$ cat src/rtl/e203_exu_flush_arb.sv
// Commit-stage flush arbiter: grants one of the trap / branch flush requests,
// holds a stable flush request to the IFU until it is accepted, then drains.
module e203_exu_flush_arb #(
    parameter int PC_W      = 32,
    parameter int DRAIN_CYC = 2,
    parameter int CNT_W     = 8
) (
    input  logic             clk,
    input  logic             rst_n,

    input  logic             excp_flush_req,
    input  logic [PC_W-1:0]  excp_flush_add_op1,
    input  logic [PC_W-1:0]  excp_flush_add_op2,
    output logic             excp_flush_ack,

    input  logic             bjp_flush_req,
    input  logic [PC_W-1:0]  bjp_flush_add_op1,
    input  logic [PC_W-1:0]  bjp_flush_add_op2,
    output logic             bjp_flush_ack,

    output logic             pipe_flush_req,
    output logic [PC_W-1:0]  pipe_flush_add_op1,
    output logic [PC_W-1:0]  pipe_flush_add_op2,
    output logic             pipe_flush_src,
    input  logic             pipe_flush_ack,

    output logic             flush_busy,
    input  logic             cnt_clr,
    output logic [CNT_W-1:0] flush_cnt
);

    typedef enum logic [1:0] {
        IDLE  = 2'd0,
        REQ   = 2'd1,
        DRAIN = 2'd2
    } state_e;

    // The drain counter holds DRAIN_CYC-1 so that DRAIN lasts exactly DRAIN_CYC cycles.
    localparam int              DRAIN_LOAD_I = (DRAIN_CYC > 0) ? DRAIN_CYC - 1 : 0;
    localparam logic [3:0]      DRAIN_LOAD   = DRAIN_LOAD_I[3:0];
    localparam logic [CNT_W-1:0] CNT_ONE     = {{(CNT_W-1){1'b0}}, 1'b1};

    state_e            state_q, state_d;
    logic [3:0]        drain_q, drain_d;
    logic [PC_W-1:0]   op1_q, op1_d;
    logic [PC_W-1:0]   op2_q, op2_d;
    logic              src_q, src_d;
    logic [CNT_W-1:0]  cnt_q, cnt_d;
    logic              hs;

    always_comb begin
        state_d = state_q;
        drain_d = drain_q;
        op1_d   = op1_q;
        op2_d   = op2_q;
        src_d   = src_q;
        hs      = 1'b0;

        case (state_q)
            IDLE: begin
                if (excp_flush_req) begin
                    op1_d   = excp_flush_add_op1;
                    op2_d   = excp_flush_add_op2;
                    src_d   = 1'b1;
                    state_d = REQ;
                end else if (bjp_flush_req) begin
                    op1_d   = bjp_flush_add_op1;
                    op2_d   = bjp_flush_add_op2;
                    src_d   = 1'b0;
                    state_d = REQ;
                end
            end
            REQ: begin
                // Operands and source are frozen here; only the IFU ack moves us on.
                if (pipe_flush_ack) begin
                    hs = 1'b1;
                    if (DRAIN_CYC == 0) begin
                        state_d = IDLE;
                    end else begin
                        state_d = DRAIN;
                        drain_d = DRAIN_LOAD;
                    end
                end
            end
            DRAIN: begin
                if (drain_q == 4'd0) begin
                    state_d = IDLE;
                end else begin
                    drain_d = drain_q - 4'd1;
                end
            end
            default: begin
                state_d = IDLE;
            end
        endcase
    end

    // Clear wins over a coincident handshake; the count sticks at all-ones.
    always_comb begin
        cnt_d = cnt_q;
        if (cnt_clr) begin
            cnt_d = '0;
        end else if (hs && (cnt_q != {CNT_W{1'b1}})) begin
            cnt_d = cnt_q + CNT_ONE;
        end
    end

    always_ff @(posedge clk) begin
        if (!rst_n) begin
            state_q <= IDLE;
            drain_q <= 4'd0;
            op1_q   <= '0;
            op2_q   <= '0;
            src_q   <= 1'b0;
            cnt_q   <= '0;
        end else begin
            state_q <= state_d;
            drain_q <= drain_d;
            op1_q   <= op1_d;
            op2_q   <= op2_d;
            src_q   <= src_d;
            cnt_q   <= cnt_d;
        end
    end

    // A handshake coinciding with reset is abandoned, so the acks are gated by rst_n.
    assign excp_flush_ack     = hs & rst_n & src_q;
    assign bjp_flush_ack      = hs & rst_n & ~src_q;
    assign pipe_flush_req     = (state_q == REQ);
    assign pipe_flush_add_op1 = op1_q;
    assign pipe_flush_add_op2 = op2_q;
    assign pipe_flush_src     = src_q;
    assign flush_busy         = (state_q != IDLE);
    assign flush_cnt          = cnt_q;

endmodule

$ cat config.mk
export PLATFORM = asap7
export DESIGN_NAME = e203_exu_flush_arb
export DESIGN_NICKNAME = d
export VERILOG_FILES = /design/src/rtl/e203_exu_flush_arb.sv
export SDC_FILE = /design/constraint.sdc
export NUM_CORES = 1
export LEC_CHECK = 0
export BUFFER_PORTS_ARGS = -buffer_cell BUFx2_ASAP7_75t_R
export CORE_MARGIN = 1.2
export CORE_UTILIZATION = 49
export CORNER = BC
export DETAILED_ROUTE_END_ITERATION = 16
export MAX_ROUTING_LAYER = M5
export PLACE_DENSITY = 0.8
export SETUP_SLACK_MARGIN = 15.0
export SLEW_MARGIN = 25
export SYNTH_ARGS = -nofsm -noshare
export SYNTH_HDL_FRONTEND = slang
export SYNTH_SLANG_ARGS = --single-unit
$ cat constraint.sdc
# times in ps, capacitances in fF
create_clock -name clk -period 190 [get_ports clk]
set_input_delay 38 -clock clk [delete_from_list [all_inputs] [get_ports clk]]
set_output_delay 38 -clock clk [all_outputs]
set_load 0.5 [all_outputs]
==> impl_metrics.csv, run 1 <==
group,metric,value,unit
yosys,synth_seq_cells,79,
sta,skew,3.14,ps
floorplanning,die_height,13.4,um
setup_path,cp_data_arrival_time,167,ps
route,via_count,5234,
floorplanning,die_w,13.4,um
yosys,synth_area_leaders,"DFFHQNx1, OA211x2, NAND2x1",
setup_path,cp-startpoint,"state_q[0]",
min_path,holdCritPathClass,"primary input to flip-flop",
floorplanning,coreArea,118,um2
cts,root_buffer,"BUFx4",
layout,utilization,70.0,%
route,drt_pass1_iterations,4,
setup_path,cp-end-kind,"output pin",
cts,cts_made_buffers,9,
setup_path,regToRegEndpoint,"pipe_flush_add_op2[16]",
layout,layout.nets,875,
global_routing,grt_pass1_wl,2300,um
yosys,synth_cells,516,
sta,rsz0062_at_grt,"yes",
sta,drv_slew,0,
power,power,1.71,mW
yosys,ys_types,21,
yosys,post-synth-top-area-cell,"DFFHQNx1",
floorplanning,num_rows,40,
sta,tightest_slew,73.4,ps
cts,cts_tree,"built",
cts,clk_path_buf_depth,2,
route,drc,0,
sta,hold_viol,0,
layout,syn_to_final_growth,38.5,%
job,maxCapViolCount,0,
yosys,syn_avg_cell_area,0.116,um2
sta,post-route-period-util,108,%
route,viasPerCell,6.34,
layout,register_area,23.0,um2
yosys,syn_nets,650,
sta,tns,-49.3,ps
floorplanning,start_util,50.5,%
setup_path,cp-start-kind,"flip-flop",
setup_path,cp_max_fo,3,
sta,slew_headroom,77.1,%
setup_path,r2r_slack,-2,ps
yosys,yosys_warnings,1,
outcome,violations,"setup timing",
outcome,outcome,"finished, violations left",
cts,htree_levels,3,
setup_path,cp-endpoint,"bjp_flush_ack",
layout,drive_gt1_share,57.2,%
global_routing,grt_remaining_overflow,0,
global_routing,grt_pass1_vias,5011,
cts,clk_latency,47,ps
place,dp_slack,15.2,ps
power,ir_worst_vdd,11.8,mV
setup_path,worst-endpoint-required,152,ps
yosys,yosysSeqAreaShare,38.5,%
layout,n_fill_cell,649,
route,finalWirelength,1550,um
sta,max_freq,4880,MHz
route,wl_per_cell,1.88,um
global_routing,grt_max_degree,63,
route,drt_iter0_markers,104,
sta,layout_min_cycle_time,205,ps
place,gp_congestion,0.602,
cts,clk_pin_slew,18,ps
global_routing,grt_usage,12.6,%
layout,n_antenna_cell,0,
power,p_per_area,20600,mW/mm2
setup_path,critical_path_class,"flip-flop to output pin",
yosys,syn_area,59.8,um2
place,dp_hpwl,1150,um
power,p_leak,53.7,nW
sta,fin_ws,-15.1,ps
cts,cts_sinks,79,
floorplanning,dieArea,181,um2
yosys,yosys.area.top_type_share,38.5,%
route,ant_nets,0,
setup_path,rr_startpoint,"state_q[1]",
place,portBuffers,210,
sta,setup_viol,15,
floorplanning,ios,211,
layout,multi_input_area,31.0,um2
setup_path,worstRegToRegCells,7,
-- worst max-delay path, stage by stage (launching register included) --
cell and delay (ps):
DFFHQNx1 40, BUFx3 16, OR3x1 23, INVx2 9, AND3x1 18, BUFx3 12
-- area by class of cell --
cell class / instances / area share, %
flip-flops and latches: 79 / 27.8
repair buffers: 251 / 25.3
clock buffers: 14 / 1.85
inverters: 86 / 4.63
well taps: 80 / 2.82
clock inverters: 2 / 0.176
multi-input cells: 314 / 37.4
-- how the worst min path moves through the flow --
stage / from / endpoint / cells after the start
finish: pipe_flush_ack / state_q[0] / 3
global route: pipe_flush_ack / state_q[0] / 3
CTS: pipe_flush_ack / state_q[0] / 3
detailed placement: flush_cnt[7] / flush_cnt[7] / 1
global placement: flush_cnt[2] / flush_cnt[2] / 1
floorplan: flush_cnt[2] / flush_cnt[2] / 1
-- placed cells by master (no fill, tap or decap), drive strengths merged, types with 2 or more instances in the layout --
cell type / n
OA21: 2
OAI21: 7
INV: 88
AND3: 8
AO21: 65
DFFHQN: 79
OR4: 8
AND4: 4
OR3: 5
BUF: 265
NAND2: 69
AND2: 68
OA211: 68
AOI21: 5
NOR2: 3
-- synthesized netlist by cell type --
cell type / number
INVx1: 84
DFFHQNx1: 79
NAND2x1: 69
AND2x2: 68
OA211x2: 68
AO21x1: 65
BUFx2: 30
BUFx3: 7
OAI21x1: 7
OR4x1: 7
AND3x1: 6
AOI21x1: 5
OR3x1: 5
AND4x1: 4
NOR2x1: 3
AND3x2: 2
INVx2: 2
OA21x2: 2
OA31x2: 1
OR2x2: 1
OR4x2: 1
-- flip-flops by register name, indices dropped and copies added (netlist names) --
name and flops:
pipe_flush_add_op1 32, pipe_flush_add_op2 32, flush_cnt 8, drain_q 4, state_q 2, pipe_flush_src 1
-- metal layers --
layer | vias to the layer above | track usage, % | routed length (um)
M1 | 2132 | - | -
M3 | 382 | 18.3 | 714
M6 | 0 | - | 0
M2 | 2586 | 21.2 | 569
M4 | 134 | 3.16 | 149
M5 | 0 | 4.77 | 118
M7 | - | - | 0
-- report_power, final --
part / total, mW / switching [mW] / internal (mW)
Clock: 0.409 / 0.217 / 0.192
Sequential: 0.763 / 0.0498 / 0.713
Combinational: 0.538 / 0.212 / 0.325
-- stage by stage --
| step | area [um2] | hold slack [ps] | cells |
|---|---|---|---|
| 6_report | 82.9 | 9.65 | 826 |
| 5_1_grt | 82.9 | 8.32 | 826 |
| 4_1_cts | 79.2 | 8.52 | 806 |
| 3_5_place_dp | 76.9 | 43.6 | 787 |
| 3_3_place_gp | 76.9 | 41.5 | 787 |
| 2_1_floorplan | 59.8 | 39.7 | 516 |
-- logic make-up after synthesis --
group                  share of synthesized area, %
AO/OA/AOI/OAI                                  25.8
AND/OR/NAND/NOR                                24.6
buffers and inverters                          11.0
flip-flops                                     38.5
-- timing repair --
action,CTS,global route
gates resized for setup,8,29
pin swaps,1,6
hold buffers,0,0
gates cloned,0,9
setup endpoints to repair,4,69
setup buffers,3,11
Note: power is estimated with default switching activity, not from simulation.
==> inputs of run 2 (changes only) <==
--- a/config.mk
+++ b/config.mk
@@ -5,13 +5,14 @@
 export SDC_FILE = /design/constraint.sdc
 export NUM_CORES = 1
 export LEC_CHECK = 0
+export ABC_AREA = 1
 export BUFFER_PORTS_ARGS = -buffer_cell BUFx2_ASAP7_75t_R
 export CORE_MARGIN = 1.2
-export CORE_UTILIZATION = 49
+export CORE_UTILIZATION = 50
 export CORNER = BC
 export DETAILED_ROUTE_END_ITERATION = 16
 export MAX_ROUTING_LAYER = M5
-export PLACE_DENSITY = 0.8
+export PLACE_DENSITY = 0.81
 export SETUP_SLACK_MARGIN = 15.0
 export SLEW_MARGIN = 25
 export SYNTH_ARGS = -nofsm -noshare
==> run 2 against run 1 <==
Compared with the run above: the flow still finishes with violations (setup timing); core utilization shrank 1.7 points; count of clock-buffer cells in the layout grew 1; maximum frequency increased by 7.1%; global-route usage grew 0.42 points; synthesized cell count grew 4.8%; highest routed layer unchanged; register-to-register slack better by 8 ps; first-iteration DRC count up 11%.
==> impl_metrics.csv, run 2 <==
group,metric,value,unit
yosys,synth_area_leaders,"DFFHQNx1, OA21x2, AND2x2",
power,clkPwrFrac,31.8,%
global_routing,grt_usage,13.0,%
cts,cts_tree,"built",
sta,fin_hold_ws,15.6,ps
layout,n_fill_cell,664,
place,dp_cells,813,
yosys,yosysSeqAreaShare,36.6,%
min_path,holdPathStages,3,
setup_path,cp_data_arrival_time,153,ps
yosys,synth_cells,541,
route,viasPerCell,6.27,
sta,tightest_slew,76.4,ps
yosys,syn_avg_cell_area,0.116,um2
yosys,syn_area,63.0,um2
cts,clk_pin_slew,20,ps
sta,hold_viol,0,
sta,max_freq,5220,MHz
layout,layout.nets,891,
setup_path,max_stage_delay,46,ps
layout,layout_commonest_cell,"BUFx2",
sta,slew_headroom,76.1,%
setup_path,cp_max_fo,3,
setup_path,cp-end-kind,"output pin",
floorplanning,dieArea,186,um2
layout,final_cells,844,
power,p_switching,0.471,mW
floorplanning,coreArea,124,um2
layout,multi_input_area,32.6,um2
route,drt_iter0_markers,115,
cts,clk_path_buf_depth,2,
cts,htree_levels,3,
sta,fin_ws,-1.49,ps
outcome,violations,"setup timing",
route,wl_per_cell,1.81,um
floorplanning,start_util,50.9,%
place,dp_hpwl,1210,um
layout,register_area,23.1,um2
layout,drive_gt1_share,61.9,%
yosys,yosys_warnings,1,
yosys,yosys-top-cells-count,"OA21x2, INVx1, DFFHQNx1",
setup_path,path_buf_inv,2,
power,internal-power,1.42,mW
floorplanning,ios,211,
min_path,holdCritPathClass,"primary input to flip-flop",
floorplanning,die_height,13.6,um
floorplanning,num_rows,41,
route,drt_pass1_iterations,4,
setup_path,critical_path_class,"flip-flop to output pin",
cts,clk_latency,47,ps
global_routing,grt_pass1_vias,5285,
power,p_leak,53.8,nW
setup_path,rr_startpoint,"state_q[0]",
cts,root_buffer,"BUFx4",
cts,cts_sinks,79,
cts,hold_buffers,0,
outcome,outcome,"finished, violations left",
global_routing,grt_pass1_wl,2400,um
sta,post-route-period-util,101,%
setup_path,path_delay_family,"flip-flops",
place,portBuffers,210,
setup_path,worstPathCellList,"INVx2, AND3x4, AND3x1, BUFx3",
route,via_count,5288,
sta,rsz0062_at_grt,"yes",
yosys,postSynth.asyncResetShare,0,%
setup_path,regToRegEndpoint,"pipe_flush_add_op1[17]",
yosys,ys_types,22,
sta,skew,2.57,ps
power,sequentialPowerShare,38.8,%
sta,setup_viol,2,
route,drc,0,
yosys,yosys.area.top_type_share,36.6,%
floorplanning,die_w,13.6,um
yosys,syn_nets,675,
route,ant_nets,0,
power,power_frac_comb,29.4,%
job,maxCapViolCount,0,
route,finalWirelength,1530,um
layout,n_antenna_cell,0,
setup_path,cp-start-kind,"flip-flop",
sta,layout_min_cycle_time,191,ps
min_path,whs_endpoint,"pipe_flush_add_op2[0]",
power,p_per_area,22400,mW/mm2
power,swShare,24.9,%
yosys,synth_seq_cells,79,
setup_path,worstRegToRegCells,8,
cts,cts_made_buffers,9,
place,gp_congestion,0.597,
sta,drv_slew,0,
setup_path,worst-endpoint-required,152,ps
yosys,post-synth-top-area-cell,"DFFHQNx1",
layout,syn_to_final_growth,34.1,%
setup_path,r2r_slack,6,ps
min_path,hold_start,"bjp_flush_add_op2[0]",
yosys,synthFlopType,"DFFHQNx1",
global_routing,grt_remaining_overflow,0,
layout,mostFrequentLayoutCells,"BUFx2, OA21x2, INVx1",
setup_path,cpMaxStageDelayCell,"DFFHQNx2",
global_routing,grt_max_degree,44,
power,ir_worst_vdd,12.1,mV
yosys,synth.most_common_cell,"OA21x2",
[run 2: changes by cell type after synthesis, sizes merged, moves of 3 or more]
| cell | previous run | this run |
|---|---|---|
| AND3 | 8 | 4 |
| AND4 | 4 | 0 |
| AOI21 | 5 | 11 |
| INV | 86 | 93 |
| NAND2 | 69 | 15 |
| NAND3 | 0 | 3 |
| NOR2 | 3 | 19 |
| OA21 | 2 | 132 |
| OA211 | 68 | 0 |
| OR3 | 5 | 0 |
| OR4 | 8 | 0 |
[run 2: power groups by stage]
stage | Clock, mW | Sequential [mW] | Combinational [mW]
floorplan | 0 | 0.755 | 0.361
global placement | 0 | 0.756 | 0.506
global route | 0.621 | 0.735 | 0.584
CTS | 0.603 | 0.733 | 0.529
detailed placement | 0 | 0.757 | 0.511
finish | 0.601 | 0.733 | 0.557
[run 2: what timing repair did]
action / 4_1_cts / 5_1_grt
setup endpoints to repair: 4 / 70
gates resized for setup: 13 / 17
cloned: 0 / 3
pin swaps: 2 / 1
setup buffers: 8 / 4
[run 2: metrics by stage]
| stage | TNS, ps | area [um2] | setup slack, ps | total power, mW | utilization, % |
|---|---|---|---|---|---|
| floorplan | 0 | 63.0 | 32.2 | 1.12 | - |
| global route | -13.8 | 84.5 | -6.94 | 1.94 | 68.3 |
| finish | -2.78 | 84.5 | -1.49 | 1.89 | 68.3 |
| global placement | 0 | 79.1 | 17.3 | 1.26 | 64.0 |
| CTS | -3.46 | 83.0 | -1.84 | 1.87 | 67.1 |
| detailed placement | 0 | 79.1 | 15.8 | 1.27 | 64.0 |
[run 2: worst reg2reg max path, delay by kind of cell (launching register included)]
family,cells,stage delay (ps)
AO/OA/AOI/OAI,2,34
buffers and inverters,4,72
AND/OR/NAND/NOR,2,26
flip-flops,1,45
[run 2: cell families after synthesis]
logic type	count (synthesis)	share of synthesized area, %
xor gates and xnor gates	1	0.255
and+or+nand+nor	113	16.6
buffers and inverters	129	11.9
AOI/OAI and AO/OA	219	34.6
DFF	79	36.6
[run 2: how the worst max path moves through the flow]
stage,start,endpoint,slack (ps),cells after the start
3_5_place_dp,rst_n,flush_cnt[3],16,5
3_3_place_gp,rst_n,flush_cnt[3],17,5
5_1_grt,state_q[0],bjp_flush_ack,-7,4
4_1_cts,state_q[0],bjp_flush_ack,-2,4
2_1_floorplan,state_q[0],drain_q[0],32,5
6_report,state_q[0],bjp_flush_ack,-1,4
[run 2: layer usage]
| layer | vias up | part of all wire, % | routed length [um] | track usage [%] |
|---|---|---|---|---|
| M3 | 364 | 45 | 692 | 19.2 |
| M4 | 119 | 12 | 181 | 4.55 |
| M2 | 2646 | 35 | 539 | 20.6 |
| M7 | - | 0 | 0 | - |
| M5 | 0 | 7.5 | 114 | 4.93 |
| M1 | 2159 | - | - | - |
| M6 | 0 | 0 | 0 | - |
[run 2: final cells by class]
type	instances	share of cell area (%)
clock buffers	15	3.09
flip-flops and latches	79	27.3
well taps	82	2.83
inverters	93	4.97
multi-input cells	333	38.6
clock inverters	1	0.0863
repair buffers	241	23.1
==> inputs of run 3 (changes only) <==
--- a/config.mk
+++ b/config.mk
@@ -6,13 +6,13 @@
 export NUM_CORES = 1
 export LEC_CHECK = 0
 export ABC_AREA = 1
-export BUFFER_PORTS_ARGS = -buffer_cell BUFx2_ASAP7_75t_R
 export CORE_MARGIN = 1.2
-export CORE_UTILIZATION = 50
+export CORE_UTILIZATION = 53
 export CORNER = BC
 export DETAILED_ROUTE_END_ITERATION = 16
+export DONT_BUFFER_PORTS = 1
 export MAX_ROUTING_LAYER = M5
-export PLACE_DENSITY = 0.81
+export PLACE_DENSITY = 0.69
 export SETUP_SLACK_MARGIN = 15.0
 export SLEW_MARGIN = 25
 export SYNTH_ARGS = -nofsm -noshare
==> run 3 against run 2 <==
Compared with the run above: the flow now finishes without violations; sequential cell count is the same; sequential power is essentially flat; critical path depth is the same; maximum frequency grew 4.0%; via count shrank 19%; clock skew shrank 0.36 ps; die area shrank 4.7%; register-to-register slack gained 17 ps; wire length shrank 13%; count of clock-buffer cells in the layout shrank 2; total power shrank 24%; critical path type unchanged; critical endpoint unchanged.
==> impl_metrics.csv, run 3 (same netlist as run 2, synthesis figures left out) <==
group,metric,value,unit
outcome,outcome,"finished clean",
sta,layout_min_cycle_time,184,ps
cts,clk_latency,46,ps
place,dp_hpwl,988,um
route,route.m3.wl,561,um
place,dp_slack,10.9,ps
floorplanning,coreArea,114,um2
cts,clk_path_buf_depth,2,
place,gp_congestion,0.565,
route,drt_pass1_iterations,2,
sta,tns,0,ps
setup_path,cp_max_fo,3,
floorplanning,die_height,13.3,um
global_routing,grt_remaining_overflow,0,
setup_path,cp_data_arrival_time,146,ps
floorplanning,ios,211,
sta,max_freq,5430,MHz
layout,layout_commonest_cell,"OA21x2",
layout,mostFrequentLayoutCells,"OA21x2, INVx1, DFFHQNx1",
power,p_per_area,22300,mW/mm2
layout,syn_to_final_growth,2.99,%
route,ant_nets,0,
layout,layout.nets,665,
layout,n_antenna_cell,0,
route,routedLengthm2,491,um
sta,slew_headroom,70.1,%
global_routing,grt_usage,11.5,%
sta,hold_viol,0,
place,portBuffers,0,
global_routing,grt_max_degree,72,
route,wl_per_cell,2.17,um
layout,final_cells,612,
layout,final_area,64.9,um2
sta,post-route-period-util,96.9,%
cts,cts_tree,"built",
route,via_count,4298,
setup_path,cp-start-kind,"flip-flop",
place,dp_cells,588,
sta,skew,2.22,ps
job,maxCapViolCount,0,
sta,setup_viol,0,
floorplanning,num_rows,39,
sta,drv_slew,0,
cts,cts_sinks,79,
cts,root_buffer,"BUFx4",
sta,rsz0062_at_grt,"yes",
cts,clk_pin_slew,17,ps
floorplanning,dieArea,177,um2
cts,cts_made_buffers,9,
setup_path,critical_path_class,"flip-flop to output pin",
power,p_leak,40.0,nW
sta,fin_ws,5.80,ps
setup_path,cp-end-kind,"output pin",
global_routing,grt_pass1_vias,4203,
route,wl_m4,146,um
place,dpl_cell_area,62.5,um2
sta,tightest_slew,95.8,ps
route,drc,0,
global_routing,grt_pass1_wl,2030,um
cts,htree_levels,3,
route,drt_iter0_markers,53,
setup_path,worstRegToRegCells,8,
route,viasPerCell,7.02,
min_path,holdPathStages,2,
route,finalWirelength,1330,um
setup_path,worst-endpoint-required,152,ps
min_path,holdCritPathClass,"primary input to flip-flop",
floorplanning,start_util,55.1,%
layout,drive_gt1_share,45.1,%
layout,n_fill_cell,622,
floorplanning,die_w,13.3,um
cts,hold_buffers,0,
power,ir_worst_vdd,8.77,mV
[run 3: per-layer routing]
layer | track usage [%] | part of all wire, %
M2 | 18.4 | 37
M4 | 4.26 | 11
M7 | - | 0
M5 | 5.59 | 9.8
M6 | - | 0
M3 | 15.6 | 42
[run 3: what timing repair did]
item,in CTS,in global routing
endpoints found under the setup margin,2,69
gates resized for setup,3,5
setup buffers,4,5
pin swaps,0,2
gates cloned,0,1
[run 3: path summary, 6_finish.rpt]
kind                            endpoint          from  slack [ps]
setup / recovery           bjp_flush_ack    state_q[0]           6
hold reg to reg             flush_cnt[7]  flush_cnt[7]          41
setup reg to reg              drain_q[1]    state_q[0]          22
hold / removal    pipe_flush_add_op2[27]         rst_n           1
[run 3: power by group]
part           total [mW]  switching (mW)  internal (mW)  leakage (nW)
combinational       0.362           0.165          0.196          26.2
clock               0.349           0.201          0.149         0.951
sequential          0.733          0.0197          0.714          12.8
[run 3: metrics by stage]
step	power, mW	util, %	hold slack (ps)
CTS	1.45	56.2	1.67
finish	1.44	56.8	1.40
global route	1.49	56.8	1.70
floorplan	1.12	-	39.1
global placement	1.10	54.6	40.4
detailed placement	1.11	54.6	41.2
[run 3: critical path: stages (launching register included)]
cell	delay [ps]
DFFHQNx1	39
BUFx3	17
INVx2	7
AND3x4	20
AND3x1	17
[run 3: layout make-up]
class / count / area, um2 / share of cell area, %
inverter: 93 / 4.20 / 6.47
timing repair inverter: 1 / 0.0875 / 0.135
tap: 78 / 2.27 / 3.51
sequential: 79 / 23.1 / 35.5
clock inverter: 1 / 0.0729 / 0.112
timing repair buffer: 14 / 1.37 / 2.11
clock buffer: 13 / 1.25 / 1.93
multi-input combinational: 333 / 32.6 / 50.2
